## src/rtl/cv32e41s_tbljmp_seq.sv

```systemverilog
// Zcmt table-jump sequencer: fetches the jump-table entry for cm.jt/cm.jalt,
// produces the cleaned jump target and, for cm.jalt, the ra link write.
module cv32e41s_tbljmp_seq #(
  parameter int JVT_ADDR_WIDTH = 26
) (
  input  logic                      clk,
  input  logic                      rst_n,
  input  logic                      start_i,
  input  logic [JVT_ADDR_WIDTH-1:0] jvt_addr_i,
  input  logic [7:0]                jvt_index_i,
  input  logic [31:0]               pc_next_i,
  input  logic                      kill_i,
  output logic                      tbl_req_o,
  output logic [31:0]               tbl_addr_o,
  input  logic                      tbl_gnt_i,
  input  logic                      tbl_rvalid_i,
  input  logic [31:0]               tbl_rdata_i,
  input  logic                      tbl_err_i,
  output logic                      busy_o,
  output logic                      done_o,
  output logic [31:0]               target_o,
  output logic                      link_we_o,
  output logic [31:0]               link_wdata_o,
  output logic                      fault_o
);

  typedef enum logic [2:0] {IDLE, REQ, WAIT, DROP, DONE} state_e;

  state_e      state_q, state_d;
  logic [31:0] addr_q, pc_q, target_q, link_wdata_q;
  logic        link_q, killed_q;
  logic [31:0] addr_d;
  logic        start_acc, rsp_ok;

  // Base is aligned, so the index offset is a plain add that wraps at 2^32.
  assign addr_d    = {jvt_addr_i, {(32-JVT_ADDR_WIDTH){1'b0}}} + {22'd0, jvt_index_i, 2'b00};
  assign start_acc = start_i && (state_q == IDLE);
  assign rsp_ok    = (state_q == WAIT) && tbl_rvalid_i && !tbl_err_i && !kill_i;

  always_comb begin
    state_d = state_q;
    unique case (state_q)
      IDLE: if (start_i) state_d = REQ;
      REQ: begin
        if (tbl_gnt_i) state_d = (killed_q || kill_i) ? DROP : WAIT;
      end
      WAIT: begin
        if (kill_i)            state_d = tbl_rvalid_i ? IDLE : DROP;
        else if (tbl_rvalid_i) state_d = tbl_err_i ? IDLE : DONE;
      end
      DROP: if (tbl_rvalid_i) state_d = IDLE;
      DONE: state_d = IDLE;
      default: state_d = IDLE;
    endcase
  end

  always_ff @(posedge clk or negedge rst_n) begin
    if (!rst_n) begin
      state_q      <= IDLE;
      addr_q       <= '0;
      pc_q         <= '0;
      link_q       <= 1'b0;
      killed_q     <= 1'b0;
      target_q     <= '0;
      link_wdata_q <= '0;
    end else begin
      state_q <= state_d;
      if (start_acc) begin
        addr_q   <= addr_d;
        pc_q     <= pc_next_i;
        link_q   <= (jvt_index_i >= 8'd32);
        killed_q <= 1'b0;
      end else if (state_q == REQ && kill_i) begin
        killed_q <= 1'b1;
      end
      // Target and link value only change on a clean response so they hold outside DONE.
      if (rsp_ok) begin
        target_q     <= {tbl_rdata_i[31:1], 1'b0};
        link_wdata_q <= pc_q;
      end
    end
  end

  assign tbl_req_o    = (state_q == REQ);
  assign tbl_addr_o   = addr_q;
  assign busy_o       = (state_q != IDLE);
  assign done_o       = (state_q == DONE);
  assign link_we_o    = (state_q == DONE) && link_q;
  assign target_o     = target_q;
  assign link_wdata_o = link_wdata_q;
  assign fault_o      = (state_q == WAIT) && tbl_rvalid_i && tbl_err_i && !kill_i;

  // A start while a sequence is in flight must not disturb the captured entry address.
  a_start_ignored: assert property (@(posedge clk) disable iff (!rst_n)
    (start_i && state_q != IDLE) |=> (tbl_addr_o == $past(tbl_addr_o)));

endmodule

```

## config.mk

```make
export PLATFORM = ihp-sg13g2
export DESIGN_NAME = cv32e41s_tbljmp_seq
export DESIGN_NICKNAME = d
export VERILOG_FILES = /design/src/rtl/cv32e41s_tbljmp_seq.sv
export SDC_FILE = /design/constraint.sdc
export NUM_CORES = 1
export LEC_CHECK = 0
export BUFFER_PORTS_ARGS = -buffer_cell sg13g2_buf_4
export CAP_MARGIN = 20
export CORE_MARGIN = 20
export CORE_UTILIZATION = 51
export CTS_CLUSTER_DIAMETER = 60
export DETAILED_ROUTE_END_ITERATION = 10
export HOLD_SLACK_MARGIN = 0.08
export PLACE_DENSITY = 0.85
export SYNTH_ARGS = -nofsm -noshare
export SYNTH_HDL_FRONTEND = slang
export SYNTH_SLANG_ARGS = --single-unit
```

## constraint.sdc

```tcl
create_clock -name clk -period 1.6 [get_ports clk]
set_clock_uncertainty 0.15 [all_clocks]
set_input_delay 0.24 -clock clk [delete_from_list [all_inputs] [get_ports clk]]
set_output_delay 0.24 -clock clk [all_outputs]
set_load 0.02 [all_outputs]
```

* Word-level counts from Yosys, hierarchy flattened
Index checks and enable logic that the tools add are counted.
Storage, ports and cells: register bits 132, bits of input ports 105, logic and storage cells 43
Cells by class: add/subtract/negate cells 1, order comparisons 1, eq/ne operators 8, mux-type cells 11, reduce and logical (&&, ||, !) cells 15
Operator list (number):
- $add 32x10->32 | 1
- $mux 3 | 6
- $pmux 3 s4 | 1
- $ge 8x6->1 const B | 1
- $logic_and 1x1->1 | 8
- $eq 3x2->1 const B | 2
- $ne 2x2->1 const B | 2
- $reduce_and 4->1 | 1
- $eq 3x1->1 const B | 1
- $eq 3x3->1 const B | 1
- $logic_not 3->1 | 1
- $mux 1 | 3
- $ne 3x3->1 const B | 1
- $reduce_bool 3->1 | 1
- $logic_not 1->1 | 2
- $mux 2 | 1
- $ne 2x1->1 const B | 1
- $reduce_bool 2->1 | 1
- $logic_or 1x1->1 | 1

* Depth between registers and ports, before layout
Gate-level depths: netlist of the first run.
word-level depth 4, gate-level depth with buffers 8, gate-level depth less buffers 5

* Worst setup path before layout of the first run
OpenSTA, ideal clock, no wires.
kind input-to-reg, start point input port jvt_addr_i[5], end point register addr_q[31] (netlist: tbl_addr_o[31]), setup time 0.132 ns, arrival 1.081 ns, required time 1.318 ns, path slack 0.237 ns, stages 7, buffers on the path 2, cells stage by stage buf_8 -> nand4_1 -> buf_4 -> nor4_2 -> and4_1 -> a21o_1 -> nand4_1
Between the ends: word-level cells in the longest chain between the ends 1
RTL lines:
- start: declaration | RTL line 9 | input logic [JVT_ADDR_WIDTH-1:0] jvt_addr_i,
- $add 32x10->32 | RTL line 36 | assign addr_d = {jvt_addr_i, {(32-JVT_ADDR_WIDTH){1'b0}}} + {22'd0, jvt_index_i, 2'b00};
- end signal: assignment | RTL line 69 | addr_q <= addr_d;
- end: declaration | RTL line 30 | logic [31:0] addr_q, pc_q, target_q, link_wdata_q;
No other way between the ends. A chain may end at the register's enable or synchronous reset.

* Worst setup path after layout of the first run
start point input port kill_i, end point register link_wdata_q[17] (netlist: link_wdata_o[17])
Between the ends: word-level cells in the longest chain between the ends 2
RTL lines:
- start: declaration | RTL line 12 | input logic kill_i,
- $logic_not 1->1 | RTL line 38 | assign rsp_ok = (state_q == WAIT) && tbl_rvalid_i && !tbl_err_i && !kill_i;
- $logic_and 1x1->1 | RTL line 38
- end signal: assignment | RTL line 79 | link_wdata_q <= pc_q;
- end: declaration | RTL line 30
No other way between the ends.

==> results.toml, run 1 <==
[detailed_routing]
first_iter_violations = 330
ant_nets = 0
avgViaCountPerCell = 6.37
vias = 5622
wl_metal4_um = 1760
wl_metal3_um = 14200
drt-metal2-wl_um = 18100
drt-total-wl_um = 34100
drc = 0
drtPass1Iterations = 6
wire_per_inst_um = 38.6

[critical_path]
end_kind = "register"
critPathArrivalTime_ns = 1.63
reg2reg_to = "link_wdata_o[17]$_DFFE_PN0P_"
crit_start = "kill_i"
critPathRequiredTime_ns = 1.68
ff2ff_setup_slack_ns = 0.06
cp-start-kind = "input pin"
worstReg2RegStart = "state_q[1]$_DFFE_PN0P_"
criticalPathCategory = "input pin to register"
crit_fanout = 8
rr_worst_depth = 7
crit_path_end = "link_wdata_o[17]$_DFFE_PN0P_"

[final_layout]
fin_util_pct = 85.4
layout-drive-gt1-share_pct = 30.7
mostFrequentLayoutCell = "buf_4"
fin_nets = 988
n_antenna_cell = 0
final_cell_mix = "buf_4, dfrbpq_1, dlygate4sd3_1"
areaGrowthSynthToFinish_pct = 62.3
postLayoutCellArea_um2 = 17100

[yosys]
synth_seq_cells = 130
synth_top_area_share_pct = 60.5
synthTopCellsByArea = "dfrbpq_1, mux2_1, nand3_1"
synth_area_um2 = 10500
syn_avg_cell_area_um2 = 22.0
yosys_warnings = 1
netlist_instances = 479
yosys.area.top_type = "dfrbpq_1"
yosysSeqAreaShare_pct = 60.5
yosysUniqueCellTypes = 30

[clock_network]
htreeDepth = 5
cts_root_buf = "buf_8"
numCtsBuffers = 49
cts_tree = "done"
clk_latency_ns = 0.36
cts.sinks = 130
clk_path_buf_depth = 3
clk_pin_slew_ns = 0.02

[pwr]
power.total_mw = 15.5
ir_worst_vdd_mv = 14.6
powerDensity_nw_per_um2 = 909
power_leakage_nw = 408

[placed_design]
hpwlAfterDp_um = 19600
place_area_um2 = 13700
place.gp.congestion = 0.566
portBuffers = 201

[sta]
fmax_mhz = 644
drv_fanout = 1
period_needed_ns = 1.55
fin_setup_tns_ns = 0
worst_pin_slew_ns = 0.293
rsz0062_at_grt = "yes"
maxSlewHeadroom_pct = 88.3
hold_ws_ns = 0.139
final_hold_viol_count = 0
post-route-period-util_pct = 97.1
report.final.slew_viol_count = 0
finalSetupViolations = 0

[grt]
antenna_found_initial = 0
track_usage_pct = 13.3
grt_pass1_vias = 5676
grt_pass1_wl_um = 48800
grt_overflow = 0
grt_max_degree = 17

[job]
drv_cap = 0

[floorplanning]
initial_utilization_pct = 52.6
ios = 206
die_h_um = 184
die_x_um = 184
coreArea_um2 = 20000
dieArea_um2 = 33700
taps = 0
fp-row-count = 37

[hold_path]
hold_class = "register to register"
min_from = "tbl_addr_o[11]$_DFFE_PN0P_"

[outcome]
violations = "max-fanout violations"
status = "finished, violations left"
what timing repair did:
action	in CTS	in global routing
setup endpoints to repair	0	63
hold buffers	110	0
gates resized for setup	0	5
setup buffers	0	4
hold endpoints to repair	102	0
per-layer routing:
metal	vias to the layer above	global-route usage, %	share of wire (%)
Metal1	2603	-	-
Metal2	2769	35.3	53
Metal3	248	19.2	42
Metal4	2	0.670	5.2
Metal5	-	0	0.044
state kept, by name, summed over array words and instances, names as in the netlist:
signal and count:
killed_q 1, pc_q 32, target_o 31, tbl_addr_o 30, state_q 3, link_wdata_o 32
link_q 1
logic make-up (layout without fill, tap and decap cells):
kind of cell	count (synthesis)	count (layout)	synth area share [%]
XOR/XNOR	8	8	1.10
multiplexers	100	100	17.2
flip-flops	130	130	60.5
AO/OA/AOI/OAI	40	40	3.67
other	1	3	0.0689
buffers and inverters	46	448	3.77
AND/OR/NAND/NOR	154	154	13.7
worst min path at each step:
| stage | to | slack [ns] | depth (start not counted) |
|---|---|---|---|
| global route | tbl_addr_o[8]$_DFFE_PN0P_ | 0.14 | 5 |
| finish | tbl_addr_o[11]$_DFFE_PN0P_ | 0.14 | 2 |
| global placement | tbl_addr_o[11]$_DFFE_PN0P_ | 0.13 | 2 |
| floorplan | killed_q$_DFFE_PN0P_ | 0.11 | 2 |
| CTS | tbl_addr_o[8]$_DFFE_PN0P_ | 0.12 | 5 |
| detailed placement | tbl_addr_o[6]$_DFFE_PN0P_ | 0.13 | 2 |
power by group:
group	internal [mW]	total [mW]	switching [mW]
clock network	2.96	4.30	1.33
logic	2.17	4.01	1.84
registers	6.47	7.22	0.748
critical path, stage by stage:
cell	delay, ns
dlygate4sd3_1	0.37
buf_4	0.09
nor4_2	0.18
nand2b_1	0.15
buf_4	0.14
buf_2	0.10
buf_2	0.16
mux2_1	0.20
Yosys cell counts, drive strengths merged:
library cell / instances
a21o: 6
a21oi: 8
a22oi: 1
and2: 18
and3: 1
and4: 3
buf: 36
dfrbpq: 130
inv: 10
mux2: 100
nand2: 40
nand2b: 2
nand3: 33
nand3b: 1
nand4: 10
nor2: 15
nor2b: 3
nor3: 11
nor4: 4
o21ai: 25
or2: 1
or4: 12
tielo: 1
xnor2: 7
xor2: 1
through the flow:
step | setup WS, ns | cells
global placement | 0.0634 | 717
CTS | 0.0174 | 879
floorplan | 0.237 | 481
finish | 0.0468 | 883
global route | -0.0145 | 883
detailed placement | 0.0130 | 718
final cells by class:
class	count	area (µm²)
clock buffer	49	1500
timing repair buffer	387	5360
tie	3	21.8
inverter	10	54.4
multi-input combinational	302	3760
clock inverter	2	10.9
fill	525	2920
sequential	130	6370
Note: power is estimated with default switching activity, not from simulation.
==> run 2, diff against run 1 <==
--- a/config.mk
+++ b/config.mk
@@ -5,6 +5,7 @@
 export SDC_FILE = /design/constraint.sdc
 export NUM_CORES = 1
 export LEC_CHECK = 0
+export ABC_AREA = 1
 export BUFFER_PORTS_ARGS = -buffer_cell sg13g2_buf_4
 export CAP_MARGIN = 20
 export CORE_MARGIN = 20
@@ -12,7 +13,8 @@
 export CTS_CLUSTER_DIAMETER = 60
 export DETAILED_ROUTE_END_ITERATION = 10
 export HOLD_SLACK_MARGIN = 0.08
-export PLACE_DENSITY = 0.85
+export MAX_ROUTING_LAYER = Metal4
+export PLACE_DENSITY = 0.86
 export SYNTH_ARGS = -nofsm -noshare
 export SYNTH_HDL_FRONTEND = slang
 export SYNTH_SLANG_ARGS = --single-unit
==> run 2 against run 1 <==
Effect of this change: power grew 2.0%; critical path depth grew 9; critical path type unchanged; highest routed layer is now Metal4; critical endpoint is now tbl_addr_o[30]$_DFFE_PN0P_; the flow finishes with violations (max-fanout violations, negative setup slack); first-iteration DRC count grew 90%; routed wire length grew 14%; largest cell class unchanged; sequential power shrank 1%.
==> results.toml, run 2 <==
[outcome]
status = "finished, violations left"
violations = "max-fanout violations, negative setup slack"

[detailed_routing]
wire_per_inst_um = 39.0
drc = 0
wl_metal4_um = 4380
drtPass1Iterations = 4
vias = 6436
drt-metal2-wl_um = 19000
first_iter_violations = 627
ant_nets = 0
avgViaCountPerCell = 6.48
drt-total-wl_um = 38700
wl_metal3_um = 15300

[final_layout]
layout-drive-gt1-share_pct = 30.3
ff_latch_area_um2 = 6370
nFillCells = 426
n_antenna_cell = 0
multi_input_area_um2 = 3230
fin_util_pct = 89.9
final_cell_mix = "buf_4, dfrbpq_1, buf_1"
areaGrowthSynthToFinish_pct = 70.3
mostFrequentLayoutCell = "buf_4"
fin_nets = 1098

[yosys]
synth.most_common_cell = "dfrbpq_1"
netlist_instances = 530
synth_seq_cells = 130
yosys.area.top_type = "dfrbpq_1"
yosysSeqAreaShare_pct = 63.3
yosysUniqueCellTypes = 26
synth_top_area_share_pct = 63.3
synth-main-ff-cell = "dfrbpq_1"
yosys-top-cells-count = "dfrbpq_1, nand2_1, o21ai_1"
synthTopCellsByArea = "dfrbpq_1, mux2_1, nand2_1"
syn_avg_cell_area_um2 = 19.0
yosys_warnings = 1
synth_area_um2 = 10100

[sta]
finalSetupViolations = 50
drv_fanout = 1
fmax_mhz = 551
period_needed_ns = 1.81
worst_pin_slew_ns = 0.280
report.final.slew_viol_count = 0
rsz0062_at_grt = "yes"
final_hold_viol_count = 0
setup_ws_ns = -0.213
post-route-period-util_pct = 113
maxSlewHeadroom_pct = 88.8

[floorplanning]
coreArea_um2 = 19100
fp-row-count = 36
initial_utilization_pct = 52.8
ios = 206
dieArea_um2 = 32600
die_h_um = 180
die_x_um = 180
taps = 0

[clock_network]
numCtsBuffers = 49
clk_latency_ns = 0.37
clk_pin_slew_ns = 0.03
cts_root_buf = "buf_8"
cts.sinks = 130
cts_tree = "done"
htreeDepth = 5
clk_path_buf_depth = 3

[critical_path]
cp-start-kind = "input pin"
end_kind = "register"
critPathRequiredTime_ns = 1.69
crit_fanout = 7
critPathArrivalTime_ns = 1.90
criticalPathCategory = "input pin to register"
ff2ff_setup_slack_ns = -0.01

[grt]
grt_pass1_wl_um = 52900
grt_overflow = 0
grt_max_degree = 17
antenna_found_initial = 0
grt_pass1_vias = 6096
track_usage_pct = 20.8

[pwr]
ir_worst_vdd_mv = 17.3
power.total_mw = 15.8
power_leakage_nw = 351
powerDensity_nw_per_um2 = 924

[placed_design]
place.gp.congestion = 0.769
hpwlAfterDp_um = 19200
portBuffers = 201

[job]
drv_cap = 0

[hold_path]
hold_class = "input pin to register"
run 2: area by class of cell:
| class | instances | share of cell area (%) |
|---|---|---|
| Timing Repair Buffer | 436 | 33.0 |
| Inverter | 63 | 2.01 |
| Tie cell | 3 | 0.127 |
| Sequential cell | 130 | 37.2 |
| Clock buffer | 49 | 8.77 |
| Multi-Input combinational cell | 310 | 18.8 |
| Clock inverter | 2 | 0.0635 |
run 2: cell families (layout without fill, tap and decap cells):
kind of cell	Yosys count	after routing	synth area share [%]
AOI/OAI and AO/OA	83	83	7.54
DFF	130	130	63.3
and+or+nand+nor	169	169	13.7
buffers and inverters	89	550	5.35
other	1	3	0.0721
muxes	47	47	8.47
xor gates and xnor gates	11	11	1.59
run 2: what timing repair did:
action	in CTS	in global routing
gates resized for setup	9	22
setup buffers	58	6
hold endpoints to repair	93	1
endpoints found under the setup margin	6	87
hold buffers	95	1
pin swaps	14	13
run 2: path summary, 6_finish.rpt:
check	from	end	cells past startpoint
min in group asynchronous	rst_n	target_o[18]$_DFFE_PN0P_	2
hold reg to reg	tbl_addr_o[25]$_DFFE_PN0P_	tbl_addr_o[25]$_DFFE_PN0P_	2
setup reg to reg	state_q[1]$_DFFE_PN0P_	link_wdata_o[12]$_DFFE_PN0P_	8
max in group asynchronous	rst_n	link_wdata_o[6]$_DFFE_PN0P_	4
hold / removal	jvt_addr_i[11]	tbl_addr_o[17]$_DFFE_PN0P_	4
setup / recovery	jvt_index_i[4]	tbl_addr_o[30]$_DFFE_PN0P_	17
run 2: worst max-delay path: stages:
cell	delay, ns
buf_16	0.05
nand2_2	0.05
o21ai_1	0.13
buf_1	0.12
nand2_2	0.06
nand3_1	0.06
nand4_1	0.15
nor3_2	0.12
nand3_1	0.13
nor3_2	0.11
nand3_1	0.14
nor3_2	0.13
buf_8	0.12
buf_1	0.07
nand3_1	0.08
nand3_1	0.08
nand2_1	0.07
run 2: report_power, final:
group / total, mW / internal (mW) / switching (mW)
combinational: 4.34 / 2.03 / 2.31
clock: 4.34 / 2.97 / 1.38
sequential: 7.15 / 6.46 / 0.686
run 2: stage by stage:
step | setup TNS [ns] | cells | hold WS [ns] | setup WS (ns) | cell area [µm²]
after floorplan | -4.19 | 532 | 0.113 | -0.426 | 10100
after global placement | -3.95 | 802 | 0.125 | -0.371 | 13500
after detailed placement | -4.77 | 802 | 0.132 | -0.438 | 13500
after CTS | -0.0708 | 1006 | -0.0118 | -0.0368 | 17100
after global routing | -3.96 | 993 | 0.0925 | -0.299 | 17100
final | -2.65 | 993 | 0.0857 | -0.213 | 17100
run 2: per-layer routing:
metal	GRT usage (%)	vias up	part of all wire [%]
Metal1	-	2745	-
Metal2	40.3	3188	49
Metal3	19.9	503	39
Metal4	2.43	0	11
Metal5	-	-	0
==> run 3, diff against run 2 <==
--- a/config.mk
+++ b/config.mk
@@ -9,12 +9,12 @@
 export BUFFER_PORTS_ARGS = -buffer_cell sg13g2_buf_4
 export CAP_MARGIN = 20
 export CORE_MARGIN = 20
-export CORE_UTILIZATION = 51
+export CORE_UTILIZATION = 55
 export CTS_CLUSTER_DIAMETER = 60
 export DETAILED_ROUTE_END_ITERATION = 10
 export HOLD_SLACK_MARGIN = 0.08
 export MAX_ROUTING_LAYER = Metal4
-export PLACE_DENSITY = 0.86
+export PLACE_DENSITY = 0.92
 export SYNTH_ARGS = -nofsm -noshare
 export SYNTH_HDL_FRONTEND = slang
 export SYNTH_SLANG_ARGS = --single-unit
==> constraint.sdc (replaced) <==
create_clock -name clk -period 2.1 [get_ports clk]
set_clock_uncertainty 0.15 [all_clocks]
set_input_delay 0.315 -clock clk [delete_from_list [all_inputs] [get_ports clk]]
set_output_delay 0.315 -clock clk [all_outputs]
set_load 0.02 [all_outputs]
==> run 3 against run 2 <==
Effect of this change: the run ends with max-fanout violations unresolved; clock power is 55% lower; combinational power is 27% lower; cell count decreased by 4.9%; critical path depth is the same; critical path type unchanged; largest power group unchanged.
==> results.toml, run 3 (synthesized netlist as in run 2, its figures left out) <==
[grt]
antenna_found_initial = 0
grt_pass1_wl_um = 49200
grt_pass1_vias = 5844
grt_max_degree = 17
track_usage_pct = 20.5
grt_overflow = 0

[floorplanning]
initial_utilization_pct = 56.4
ios = 206
taps = 0
die_x_um = 175
dieArea_um2 = 30700
die_h_um = 175
coreArea_um2 = 17800
fp-row-count = 35

[critical_path]
crit_fanout = 2
end_kind = "register"
crit_start = "jvt_addr_i[5]"
crit_slowest_cell = "dlygate4sd3_1"
cpMostUsedCell = "buf_1"
crit_path_end = "tbl_addr_o[20]$_DFFE_PN0P_"
critPathRequiredTime_ns = 2.25
max_stage_delay_ns = 0.36
path_cells = "dlygate4sd3_1 -> buf_4 -> nand4_1 -> nor3_2 -> nand3_1 -> nor3_2 -> nand3_1 -> buf_2 -> buf_1 -> buf_1 -> buf_1 -> buf_1 -> buf_1 -> buf_2 -> nand2_2 -> nand3_1 -> o21ai_1"
worstReg2RegStart = "state_q[1]$_DFFE_PN0P_"
ff2ff_setup_slack_ns = 0.38
critPathArrivalTime_ns = 2.18
reg2reg_to = "target_o[26]$_DFFE_PN0P_"
cp-start-kind = "input pin"
rr_worst_depth = 7
criticalPathCategory = "input pin to register"

[sta]
period_needed_ns = 2.03
final_hold_viol_count = 0
report.final.slew_viol_count = 0
finalSetupViolations = 0
maxSlewHeadroom_pct = 88.8
fmax_mhz = 493
post-route-period-util_pct = 96.6
hold_ws_ns = 0.120
worst_pin_slew_ns = 0.281
drv_fanout = 1

[clock_network]
cts_root_buf = "buf_4"
cts.sinks = 130
numCtsBuffers = 49
clk_latency_ns = 0.43
cts_tree = "done"
clk_path_buf_depth = 3
htreeDepth = 5
clk_pin_slew_ns = 0.04

[detailed_routing]
ant_nets = 0
wl_metal3_um = 13700
drt-metal2-wl_um = 18000
drtPass1Iterations = 5
drc = 0
avgViaCountPerCell = 6.35
drt-total-wl_um = 34200
wl_metal4_um = 2560
wire_per_inst_um = 36.3
vias = 5997
first_iter_violations = 552

[pwr]
power_leakage_nw = 315
power.total_mw = 10.5
powerDensity_nw_per_um2 = 657
ir_worst_vdd_mv = 11.7

[outcome]
status = "finished, violations left"
violations = "max-fanout violations"

[placed_design]
portBuffers = 201
place.gp.congestion = 0.746
hpwlAfterDp_um = 19600
placed_cells = 779

[hold_path]
hold_class = "input pin to register"

[final_layout]
nFillCells = 412
final_cells = 944
mostFrequentLayoutCell = "buf_4"
areaGrowthSynthToFinish_pct = 58.9
layout-drive-gt1-share_pct = 28.9
n_antenna_cell = 0
final_cell_mix = "buf_4, dfrbpq_1, dlygate4sd3_1"
fin_nets = 1049

[job]
drv_cap = 0
run 3: repair_timing:
action,4_1_cts,5_1_grt
hold buffers,102,0
setup endpoints to repair,0,2
endpoints found under the hold margin,97,0
setup buffers,0,17
gates resized for setup,0,11
run 3: worst min-delay path by stage:
| stage | depth (start not counted) | endpoint | start |
|---|---|---|---|
| 3_5_place_dp | 2 | killed_q$_DFFE_PN0P_ | killed_q$_DFFE_PN0P_ |
| 4_1_cts | 5 | tbl_addr_o[7]$_DFFE_PN0P_ | jvt_index_i[4] |
| 6_report | 5 | tbl_addr_o[7]$_DFFE_PN0P_ | jvt_addr_i[0] |
| 2_1_floorplan | 2 | killed_q$_DFFE_PN0P_ | killed_q$_DFFE_PN0P_ |
| 5_1_grt | 5 | tbl_addr_o[7]$_DFFE_PN0P_ | jvt_addr_i[0] |
| 3_3_place_gp | 2 | killed_q$_DFFE_PN0P_ | killed_q$_DFFE_PN0P_ |
run 3: worst max-delay path, delay by kind of cell:
kind,cells,cell delay (ns)
buf+inv,9,0.99
compound gates,1,0.05
simple gates,7,0.83
run 3: layout make-up:
class	instances	area, µm²	area share, %
Multi-Input combinational cell	310	3160	19.7
Clock buffer	49	856	5.36
Tie cell	3	21.8	0.136
Inverter	63	343	2.14
Clock inverter	2	10.9	0.0681
Sequential cell	130	6370	39.8
Timing Repair Buffer	387	5230	32.7
run 3: per-layer routing:
metal	share of wire [%]	GRT usage [%]
Metal2	52	40.6
Metal3	40	19.8
Metal4	7.5	1.28
Metal5	0	-
run 3: stage by stage:
stage / util [%] / worst slack [ns] / instance area [µm²] / TNS, ns
4_1_cts: 89.0 / 0.0304 / 15900 / 0
6_report: 89.6 / 0.0706 / 16000 / 0
5_1_grt: 89.6 / -0.0577 / 16000 / -0.179
2_1_floorplan: - / -0.00206 / 10100 / -0.00206
3_3_place_gp: 74.8 / -0.0613 / 13300 / -0.0782
3_5_place_dp: 74.8 / -0.120 / 13300 / -0.377
run 3: power breakdown:
part           total, mW  internal (mW)  switching (mW)
registers           5.40           4.91           0.488
logic               3.15           1.49            1.66
clock network       1.96           1.14           0.825
